$ cat src/rtl/serial_signed_adder.sv
// serial_signed_adder: bit-serial signed adder, one full-adder slice per clock.
// Computes a + b + cin LSB first over SIZE cycles and reports the wrapped sum,
// carry out, signed overflow and the exact SIZE+1-bit signed answer.
// Optional macro SERIAL_ADDER_SATURATE_EN clamps sum to the signed range on overflow.
module serial_signed_adder #(
  parameter int SIZE = 4
) (
  input  logic            clk,
  input  logic            rst,
  input  logic            start,
  input  logic [SIZE-1:0] a,
  input  logic [SIZE-1:0] b,
  input  logic            cin,
  output logic            ready,
  output logic            done,
  output logic [SIZE-1:0] sum,
  output logic            cout,
  output logic            overflow,
  output logic [SIZE:0]   answer
);

  localparam int CW = (SIZE > 2) ? $clog2(SIZE) : 1;
  localparam logic [CW-1:0] LAST = CW'(SIZE - 1);

  typedef enum logic [1:0] {IDLE, RUN, DONE} state_t;

  state_t          state;
  state_t          state_next;
  logic [SIZE-1:0] a_sh;
  logic [SIZE-1:0] b_sh;
  logic [SIZE-2:0] res_sh;
  logic            carry;
  logic [CW-1:0]   count;

  logic            bit_s;
  logic            maj;
  logic            ovf_next;
  logic [SIZE-1:0] raw_sum;
  logic [SIZE-1:0] final_sum;

  // State register; reset forces IDLE and wins over any pending start.
  always_ff @(posedge clk) begin
    if (rst) state <= IDLE;
    else     state <= state_next;
  end

  // Next-state and handshake outputs: ready only in IDLE, done only in DONE.
  always_comb begin
    state_next = state;
    ready      = 1'b0;
    done       = 1'b0;
    case (state)
      IDLE: begin
        ready = 1'b1;
        if (start) state_next = RUN;
      end
      RUN: begin
        if (count == LAST) state_next = DONE;
      end
      DONE: begin
        done       = 1'b1;
        state_next = IDLE;
      end
      default: state_next = IDLE;
    endcase
  end

  // Single full-adder slice; the carry register at the last step is the carry into the MSB.
  always_comb begin
    bit_s    = a_sh[0] ^ b_sh[0] ^ carry;
    maj      = (a_sh[0] & b_sh[0]) | (a_sh[0] & carry) | (b_sh[0] & carry);
    ovf_next = carry ^ maj;
    raw_sum  = {bit_s, res_sh};
  end

`ifdef SERIAL_ADDER_SATURATE_EN
  // On overflow both operand MSBs agree, so the MSB of a gives the overflow direction.
  always_comb begin
    final_sum = raw_sum;
    if (ovf_next) begin
      final_sum = a_sh[0] ? {1'b1, {(SIZE-1){1'b0}}} : {1'b0, {(SIZE-1){1'b1}}};
    end
  end
`else
  assign final_sum = raw_sum;
`endif

  // Datapath: load operands on accept, shift one bit per RUN cycle, publish results on the last bit.
  always_ff @(posedge clk) begin
    if (rst) begin
      a_sh     <= '0;
      b_sh     <= '0;
      res_sh   <= '0;
      carry    <= 1'b0;
      count    <= '0;
      sum      <= '0;
      cout     <= 1'b0;
      overflow <= 1'b0;
      answer   <= '0;
    end else begin
      case (state)
        IDLE: begin
          if (start) begin
            a_sh  <= a;
            b_sh  <= b;
            carry <= cin;
            count <= '0;
          end
        end
        RUN: begin
          carry  <= maj;
          res_sh <= raw_sum[SIZE-1:1];
          a_sh   <= a_sh >> 1;
          b_sh   <= b_sh >> 1;
          count  <= count + CW'(1);
          if (count == LAST) begin
            sum      <= final_sum;
            cout     <= maj;
            overflow <= ovf_next;
            answer   <= {a_sh[0] ^ b_sh[0] ^ maj, raw_sum};
          end
        end
        default: ;
      endcase
    end
  end

endmodule

$ cat config.mk
export PLATFORM = ihp-sg13g2
export DESIGN_NAME = serial_signed_adder
export DESIGN_NICKNAME = d
export VERILOG_FILES = /design/src/rtl/serial_signed_adder.sv
export SDC_FILE = /design/constraint.sdc
export NUM_CORES = 1
export LEC_CHECK = 0
export BUFFER_PORTS_ARGS = -buffer_cell sg13g2_buf_2
export CAP_MARGIN = 20
export CORE_ASPECT_RATIO = 1.25
export CORE_MARGIN = 17
export CORE_UTILIZATION = 35
export DETAILED_ROUTE_END_ITERATION = 6
export GPL_TIMING_DRIVEN = 1
export PLACE_DENSITY_LB_ADDON = 0.08
export SLEW_MARGIN = 20
export SYNTH_ARGS = -nofsm -noshare
export SYNTH_HDL_FRONTEND = slang
export SYNTH_SLANG_ARGS = --single-unit
$ cat constraint.sdc
create_clock -name clk -period 0.8 [get_ports clk]
set_input_delay 0.08 -clock clk [delete_from_list [all_inputs] [get_ports clk]]
set_output_delay 0.08 -clock clk [all_outputs]
set_load 0.005 [all_outputs]
==> flow_summary_export.csv, run 1 <==
group,metric,value,unit
outcome,outcome,"finished with violations",
outcome,violations,"setup timing",
pwr,clkPwrFrac,22.6,%
clock_network,clkTransAtPathRegs,0.04,ns
clock_network,clkSinkCount,23,
grt,antenna_found_initial,0,
pwr,power.switching,398,uW
route,via_count,953,
route,wl_metal3,1650,um
grt,grt_pass1_wl,6060,um
placement,place_ws,-0.0165,ns
logic_synthesis,syn_area_per_cell,17.1,um^2
pwr,switching_share,16.8,%
floorplanning,die_x,104,um
logic_synthesis,ys_seq_area_share,52.7,%
route,drtIter0Drc,25,
floorplanning,die_h,121,um
clock_network,holdBufCountCts,0,
route,vias_per_cell,5.10,
route,metal2Wirelength,1990,um
clock_network,clock_latency,0.20,ns
logic_synthesis,yosysUniqueCellTypes,26,
placement,io_buffer_count,24,
logic_synthesis,synth_area_leaders,"dfrbpq_1 (53%), nor2_1 (8.8%), mux2_1 (5.1%)",
clock_network,cts-htree-levels,2,
route,first_pass_iters,4,
timing,final_hold_viol_count,0,
logic_synthesis,yosysTopAreaCellShare,52.7,%
worst_hold_path,hold_path_class,"in2reg",
route,finalWirelength,3640,um
route,antenna_left,0,
logic_synthesis,synth_top_cell_by_area,"dfrbpq_1",
worst_setup_path,required,0.87,ns
run,max-cap-violations,0,
layout,fin_util,46.9,%
timing,drv_slew,0,
logic_synthesis,syn_area,2140,um^2
pwr,finalPower,2.37,mW
timing,slew-limit-headroom,92.7,%
timing,period_share,103,%
pwr,seq_power_share,69.1,%
logic_synthesis,yosys.area_share.simple,27.2,%
placement,hpwlAfterDp,2810,um
timing,fin_crit,0.826,ns
worst_setup_path,cp_max_fo,7,
pwr,power_density,873,nW/um^2
clock_network,cts_tree,"built",
floorplanning,io_pins,25,
timing,finalSetupTns,-0.0335,ns
layout,layout-drive-gt1-share,31.0,%
layout,antenna_cells,0,
logic_synthesis,syn_inst,125,
timing,fanout_violations,0,
worst_setup_path,cp-start-kind,"register",
grt,grt_overflow_total,0,
timing,rsz0062_at_grt,"true",
clock_network,cts-root-buf,"buf_4",
floorplanning,start_util,36.9,%
clock_network,cts_buffer_depth,2,
logic_synthesis,synth-xor-area-share,1.36,%
pwr,internal_power,1.97,mW
route,drcViolationCount,0,
floorplanning,die_area,12600,um^2
logic_synthesis,synth_compound_area_share,8.14,%
route,metal4_length,3,um
logic_synthesis,synth_comb_area_leader,"simple AND/OR/NAND/NOR gates",
grt,grt_pass1_vias,990,
placement,gp_congestion,0.496,
timing,clock.fmax,1210,MHz
timing,worst_slack,-0.0263,ns
worst_setup_path,cp.arrival,0.90,ns
floorplanning,coreArea,5790,um^2
logic_synthesis,synthMuxAreaShare,5.09,%
floorplanning,num_rows,22,
floorplanning,well_tap_count,0,
pwr,power.leakage,202,nW
timing,whs,0.0323,ns
logic_synthesis,yosysWarnings,1,
pwr,ir_drop,0.00675,V
pwr,combPwrFrac,8.3,%
layout,area_growth,26.9,%
worst_setup_path,critPathKind,"reg2reg",
logic_synthesis,synth_seq_cells,23,
timing,finalSetupViolCount,3,
grt,grt_start_max_net_pins,9,
timing,worst_slew_pin_slew,0.182,ns
layout,fin_nets,198,
logic_synthesis,synth_flop_cell,"dfrbpq_1",
route,avgRoutedWirePerCell,19.5,um
clock_network,numCtsBuffers,5,
grt,gr-usage-all-layers,4.56,%
timing,fin_worst_skew,0.00833,ns
worst_setup_path,end_kind,"register",
-- kinds of logic after synthesis --
| group | count (synthesis) |
|---|---|
| multiplexers | 6 |
| AND/OR/NAND/NOR | 66 |
| buffers and inverters | 11 |
| AO/OA/AOI/OAI | 16 |
| flip-flops | 23 |
| other | 1 |
| XOR/XNOR | 2 |
-- power by group through the flow --
| stage | Clock (mW) | Combinational (mW) | Sequential [mW] |
|---|---|---|---|
| 2_1_floorplan | 0 | 0.125 | 1.65 |
| 5_1_grt | 0.602 | 0.224 | 1.64 |
| 3_3_place_gp | 0 | 0.189 | 1.65 |
| 3_5_place_dp | 0 | 0.191 | 1.65 |
| 6_report | 0.536 | 0.197 | 1.63 |
| 4_1_cts | 0.552 | 0.193 | 1.63 |
-- state kept, by name, summed over array words and instances (netlist names) --
register	cells
count	2
a_sh	4
state	2
res_sh	3
carry	1
sum	3
answer	2
cout	1
b_sh	4
overflow	1
-- timing repair --
item                       4_1_cts  5_1_grt
setup endpoints to repair        9       23
pin swaps                        2        1
setup buffers                    1        1
gates resized for setup          2        6
-- per-stage QoR --
step                      instance area [um^2]  cells
after global placement                    2590    179
final                                     2710    187
after CTS                                 2700    188
after global routing                      2710    187
after floorplan                           2300    147
after detailed placement                  2590    179
-- Yosys cell counts, types with 3 or more instances --
cell type and number:
buf_1 6, nand2_2 4, a21oi_1 6, a21oi_2 4
nor3_1 7, a22oi_1 4, mux2_1 6, nor2_1 26
nand2b_1 3, dfrbpq_1 23, nor3_2 4, nand2_1 12
-- layer usage --
layer / global-route usage [%] / part of all wire [%]
Metal4: 0 / 0.082
Metal2: 11.6 / 55
Metal3: 7.24 / 45
Metal5: 0 / 0
-- critical path: stages (launching register included) --
cell	delay (ns)
dfrbpq_2	0.20
nor2b_2	0.12
nand3_1	0.11
buf_4	0.13
nor3_2	0.10
nor3_2	0.04
-- worst paths after layout --
path                            startpoint  slack, ns  cells past startpoint        to
worst min register to register   res_sh[0]       0.30                      2    sum[0]
worst max-delay path              state[0]      -0.03                      5  overflow
worst max register to register    state[0]      -0.03                      5  overflow
worst min-delay path                   rst       0.03                      2      cout
-- layout by cell type (no fill, tap or decap), types with 2 or more instances in the layout --
master / Yosys / routed
buf_1: 6 / 14
nor3_2: 4 / 4
dfrbpq_1: 23 / 19
o21ai_1: 2 / 2
a21oi_1: 6 / 6
inv_1: 1 / 2
dfrbpq_2: 0 / 4
nor2_2: 2 / 4
tiehi: 1 / 23
nand2b_1: 3 / 3
nand2_2: 4 / 5
buf_4: 2 / 6
nor2_1: 26 / 24
nor3_1: 7 / 7
nand2_1: 12 / 11
and3_1: 2 / 2
a21oi_2: 4 / 4
mux2_1: 6 / 6
a22oi_1: 4 / 4
xnor2_1: 2 / 2
buf_8: 1 / 3
buf_2: 1 / 26
-- layout make-up --
class                           instances  area [um^2]
Timing Repair Buffer                   42          408
Multi-Input combinational cell         90          905
Clock buffer                            7         87.1
Clock inverter                          1         5.44
Fill cell                             362         3080
Inverter                                1         5.44
Tie cell                               23          167
Sequential cell                        23         1130
Note: power is estimated with default switching activity, not from simulation.
==> run 2, diff against run 1 <==
ABC_AREA = 1   (was not set)
==> run 2 against run 1 <==
Effect of this change:
- the flow still finishes with violations (setup timing)
- die area down 5.9%
- total power increased by 2.4%
- critical path depth up 1
- global-route usage is 0.10 points lower
- synthesized cell count down 1.6%
- setup slack lost 0.0020 ns
- clock skew down 0.0034 ns
- via count fell by 1.6%
- combinational power increased by 31%
- worst hold slack better by 0.025 ns
- critical endpoint is now carry
- largest power group unchanged
- highest routed layer unchanged
==> flow_summary_export.csv, run 2 <==
group,metric,value,unit
placement,hpwlAfterDp,2700,um
clock_network,cts-htree-levels,2,
logic_synthesis,syn_inst,123,
timing,worst_slack,-0.0283,ns
timing,clock.fmax,1210,MHz
clock_network,cts_buffer_depth,2,
worst_setup_path,end_kind,"register",
timing,period_share,104,%
floorplanning,well_tap_count,0,
route,first_pass_iters,4,
layout,multi_input_area,688,um^2
placement,gp_congestion,0.475,
worst_setup_path,cp.arrival,0.90,ns
layout,register_area,1130,um^2
outcome,violations,"setup timing",
outcome,outcome,"finished with violations",
timing,worst_slew_pin_slew,0.142,ns
layout,fin_nets,208,
clock_network,numCtsBuffers,5,
logic_synthesis,synth_top_cell_by_area,"dfrbpq_1",
worst_hold_path,hold_path_class,"in2reg",
layout,finalNonFillerCells,197,
worst_setup_path,cp_max_fo,7,
placement,place_ws,-0.0360,ns
layout,mostFrequentLayoutCells,"buf_2 (37), tiehi (23), a21oi_1 (21), dfrbpq_1 (21), o21ai_1 (19)",
route,vias_per_cell,4.76,
worst_setup_path,cp-start-kind,"register",
route,drcViolationCount,0,
floorplanning,die_area,11900,um^2
layout,layout-drive-gt1-share,29.9,%
clock_network,cts-root-buf,"buf_4",
timing,fanout_violations,0,
layout,antenna_cells,0,
clock_network,clock_latency,0.19,ns
clock_network,cts_tree,"built",
worst_setup_path,critPathKind,"reg2reg",
route,drtIter0Drc,83,
logic_synthesis,synth_flop_cell,"dfrbpq_1",
clock_network,clkSinkCount,23,
grt,gr-usage-all-layers,4.46,%
timing,final_hold_viol_count,0,
logic_synthesis,yosysWarnings,1,
logic_synthesis,ys_seq_area_share,57.6,%
logic_synthesis,synth_area_leaders,"dfrbpq_1 (58%), a21oi_1 (10%), o21ai_1 (8.8%)",
timing,fin_crit,0.828,ns
pwr,ir_drop,0.00685,V
layout,top_regs,"a_sh x4, b_sh x4",
logic_synthesis,synth_most_common_cell,"dfrbpq_1",
floorplanning,die_h,118,um
placement,io_buffer_count,24,
logic_synthesis,yosysTopAreaCellShare,57.6,%
logic_synthesis,synth_common_cells,"dfrbpq_1 (23), a21oi_1 (22), o21ai_1 (19)",
route,finalWirelength,3540,um
layout,fillers,307,
floorplanning,io_pins,25,
timing,finalSetupViolCount,18,
timing,rsz0062_at_grt,"true",
grt,grt_start_max_net_pins,9,
grt,grt_pass1_wl,5690,um
floorplanning,num_rows,21,
timing,slew-limit-headroom,94.4,%
layout,area_growth,38.2,%
route,via_count,938,
timing,fin_worst_skew,0.00492,ns
layout,mostFrequentLayoutCell,"buf_2",
floorplanning,coreArea,5260,um^2
pwr,power_density,896,nW/um^2
logic_synthesis,syn_area_per_cell,15.9,um^2
grt,grt_overflow_total,0,
grt,antenna_found_initial,0,
floorplanning,die_x,101,um
timing,whs,0.0574,ns
timing,drv_slew,0,
logic_synthesis,syn_area,1960,um^2
logic_synthesis,yosysUniqueCellTypes,19,
pwr,power.leakage,175,nW
timing,finalSetupTns,-0.237,ns
grt,grt_pass1_vias,922,
route,avgRoutedWirePerCell,18.0,um
floorplanning,start_util,37.2,%
run,max-cap-violations,0,
logic_synthesis,synth_seq_cells,23,
worst_setup_path,required,0.87,ns
clock_network,holdBufCountCts,0,
clock_network,clkTransAtPathRegs,0.05,ns
placement,placed_cells,183,
route,antenna_left,0,
-- run 2: metal layers --
| layer | routed length (um) | track usage (%) | vias up |
|---|---|---|---|
| Metal1 | - | - | 546 |
| Metal2 | 2000 | 12.2 | 377 |
| Metal3 | 1440 | 6.48 | 15 |
| Metal4 | 89 | 0 | 0 |
| Metal5 | 0 | 0 | - |
-- run 2: report_power, final --
part	switching, mW	internal [mW]
logic	0.137	0.122
registers	0.0240	1.63
clock network	0.251	0.262
-- run 2: timing repair --
action                     4_1_cts  5_1_grt
gates resized for setup          8       12
setup endpoints to repair       17       23
setup buffers                    4        3
pin swaps                        2        4
-- run 2: logic make-up after synthesis --
group | count (synthesis) | synth area share (%)
flip-flops | 23 | 57.6
XOR/XNOR | 1 | 0.742
buffers and inverters | 23 | 7.51
AO/OA/AOI/OAI | 44 | 20.9
AND/OR/NAND/NOR | 31 | 12.9
other | 1 | 0.371
-- run 2: worst paths after layout --
path / slack (ns) / from / endpoint / cells after the start
worst max-delay path: -0.03 / state[0] / carry / 6
worst min-delay path: 0.06 / rst / a_sh[3] / 2
worst max register to register: -0.03 / state[0] / carry / 6
worst min register to register: 0.29 / answer[4] / answer[4] / 2
-- run 2: final cells by class --
| class | instances | share of cell area (%) |
|---|---|---|
| clock buffers | 7 | 3.22 |
| clock inverters | 1 | 0.201 |
| inverters | 16 | 3.76 |
| multi-input cells | 76 | 25.4 |
| flip-flops and latches | 23 | 41.8 |
| tie cells | 23 | 6.17 |
| repair buffers | 51 | 19.4 |
-- run 2: worst max-delay path, stage by stage, from the launching register on --
cell and delay, ns:
dfrbpq_2 0.20, inv_4 0.03, buf_2 0.07, a21oi_2 0.14, buf_2 0.13, o21ai_1 0.07, a21oi_1 0.07
-- run 2: through the flow --
step           power, mW  instance area, um^2  util, %
2_1_floorplan       1.80                 2120        -
3_3_place_gp        1.89                 2470     46.9
3_5_place_dp        1.89                 2470     46.9
4_1_cts             2.43                 2630     50.0
5_1_grt             2.54                 2700     51.4
6_report            2.42                 2700     51.4
==> run 3, diff against run 2 <==
CORE_MARGIN = 35   (was 17)
==> run 3 against run 2 <==
Effect of this change:
- the flow still finishes with violations (setup timing)
- critical path type unchanged
- worst hold slack worse by 0.020 ns
- die area up 77%
- clock power up 4%
- fmax up 2.6%
- combinational power down 7%
- critical path depth up 1
- sequential power about the same
==> flow_summary_export.csv, run 3 (synthesis gave the netlist of run 2 again) <==
group,metric,value,unit
placement,place_ws,-0.0279,ns
placement,hpwlAfterDp,3110,um
pwr,power_density,920,nW/um^2
floorplanning,coreArea,5300,um^2
layout,top_regs,"a_sh x4, b_sh x4",
floorplanning,start_util,36.9,%
layout,layout-drive-gt1-share,25.6,%
placement,gp_congestion,0.496,
grt,grt_overflow_total,0,
worst_setup_path,cp.arrival,0.88,ns
worst_setup_path,slowest_delay,0.20,ns
pwr,finalPower,2.42,mW
worst_hold_path,worst_hold_path.num_cells,2,
layout,fillers,333,
timing,fin_crit,0.807,ns
run,max-cap-violations,0,
route,highest_layer,"Metal4",
floorplanning,die_x,137,um
route,first_pass_iters,3,
route,antenna_left,0,
timing,rsz0062_at_grt,"true",
layout,mostFrequentLayoutCell,"buf_2",
grt,grt_pass1_vias,942,
timing,period_share,101,%
clock_network,holdBufCountCts,0,
worst_setup_path,path_depth,7,
timing,drv_slew,0,
route,vias_per_cell,4.73,
layout,area_growth,34.5,%
floorplanning,io_pins,25,
timing,worst_slew_pin_slew,0.145,ns
timing,clock.fmax,1240,MHz
outcome,violations,"setup timing",
pwr,ir_drop,0.00585,V
floorplanning,num_rows,21,
route,wl_metal3,1760,um
grt,gr-usage-all-layers,2.56,%
clock_network,clkTransAtPathRegs,0.05,ns
route,avgRoutedWirePerCell,19.7,um
timing,slew-limit-headroom,94.2,%
worst_setup_path,crit_slowest_cell,"dfrbpq_2",
grt,grt_pass1_wl,5920,um
clock_network,cts-htree-levels,2,
worst_setup_path,required,0.87,ns
worst_setup_path,end_kind,"register",
clock_network,clkSinkCount,23,
route,via_count,922,
timing,finalSetupViolCount,2,
floorplanning,die_area,21000,um^2
worst_setup_path,crit_buf_inv,3,
timing,fin_worst_skew,0.00861,ns
route,drtIter0Drc,31,
route,finalWirelength,3850,um
worst_setup_path,critPathKind,"reg2reg",
floorplanning,die_h,154,um
route,drcViolationCount,0,
placement,io_buffer_count,24,
clock_network,clock_latency,0.20,ns
clock_network,cts_buffer_depth,2,
clock_network,cts_tree,"built",
route,metal2Wirelength,2050,um
grt,grt_start_max_net_pins,9,
placement,placed_cells,181,
clock_network,numCtsBuffers,5,
worst_setup_path,cp-start-kind,"register",
grt,antenna_found_initial,0,
layout,fin_util,49.7,%
timing,fanout_violations,0,
route,metal4_length,34,um
layout,mostFrequentLayoutCells,"buf_2 (31), tiehi (23), a21oi_1 (22), dfrbpq_1 (21), o21ai_1 (19)",
worst_setup_path,cp_max_fo,4,
layout,antenna_cells,0,
timing,worst_slack,-0.00701,ns
timing,final_hold_viol_count,0,
outcome,outcome,"finished with violations",
worst_hold_path,hold_path_class,"in2reg",
worst_setup_path,r2r_cells,7,
worst_setup_path,crit_family,"flip-flops",
layout,finalNonFillerCells,195,
layout,fin_nets,206,
floorplanning,well_tap_count,0,
pwr,power.leakage,176,nW
worst_setup_path,cp_cell_sequence,"inv_4 -> nor2_2 -> inv_4 -> nor2_2 -> buf_2 -> o21ai_1 -> a21oi_1",
clock_network,cts-root-buf,"buf_4",
-- run 3: cell count changes in the layout (fill, tap and decap cells not counted), sizes merged --
cell / change
buf: -2
-- run 3: what timing repair did --
action	in CTS	in global routing
resized for setup	3	5
endpoints found under the setup margin	15	22
setup buffers	4	2
pin swaps	3	1
-- run 3: final cells by class --
cell class	instances	area, um^2	share of cell area (%)
multi-input cells	76	682	25.9
clock buffers	7	87.1	3.31
flip-flops and latches	23	1130	43.0
repair buffers	49	459	17.4
inverters	16	99.8	3.79
clock inverters	1	5.44	0.207
tie cells	23	167	6.34
-- run 3: routing by layer --
layer   global-route usage [%]  vias up
Metal1                       -      536
Metal2                    6.03      382
Metal3                    4.40        4
Metal4                       0        0
Metal5                       0        -
-- run 3: worst paths after layout --
kind	from	endpoint	slack [ns]
worst min register to register	count[1]	count[1]	0.29
worst max register to register	state[0]	sum[2]	-0.007
worst max-delay path	state[0]	sum[2]	-0.007
worst min-delay path	rst	a_sh[3]	0.04
-- run 3: worst reg2reg max path, delay by kind of cell (launching register included) --
| kind | cells | stage delay [ns] |
|---|---|---|
| buf+inv | 3 | 0.18 |
| compound gates | 2 | 0.13 |
| simple gates | 2 | 0.16 |
| flops | 1 | 0.20 |
-- run 3: power breakdown --
| group | switching [mW] | internal (mW) |
|---|---|---|
| logic | 0.130 | 0.111 |
| registers | 0.0222 | 1.63 |
| clock network | 0.268 | 0.262 |
| total | 0.420 | 2.00 |
-- run 3: stage by stage --
stage	hold WS [ns]	instance area, um^2	setup TNS [ns]
2_1_floorplan	0.136	2120	-0.305
3_3_place_gp	0.244	2470	0
3_5_place_dp	0.248	2470	-0.0594
4_1_cts	0.0331	2600	-0.0120
5_1_grt	0.0349	2630	-1.06
6_report	0.0379	2630	-0.0138
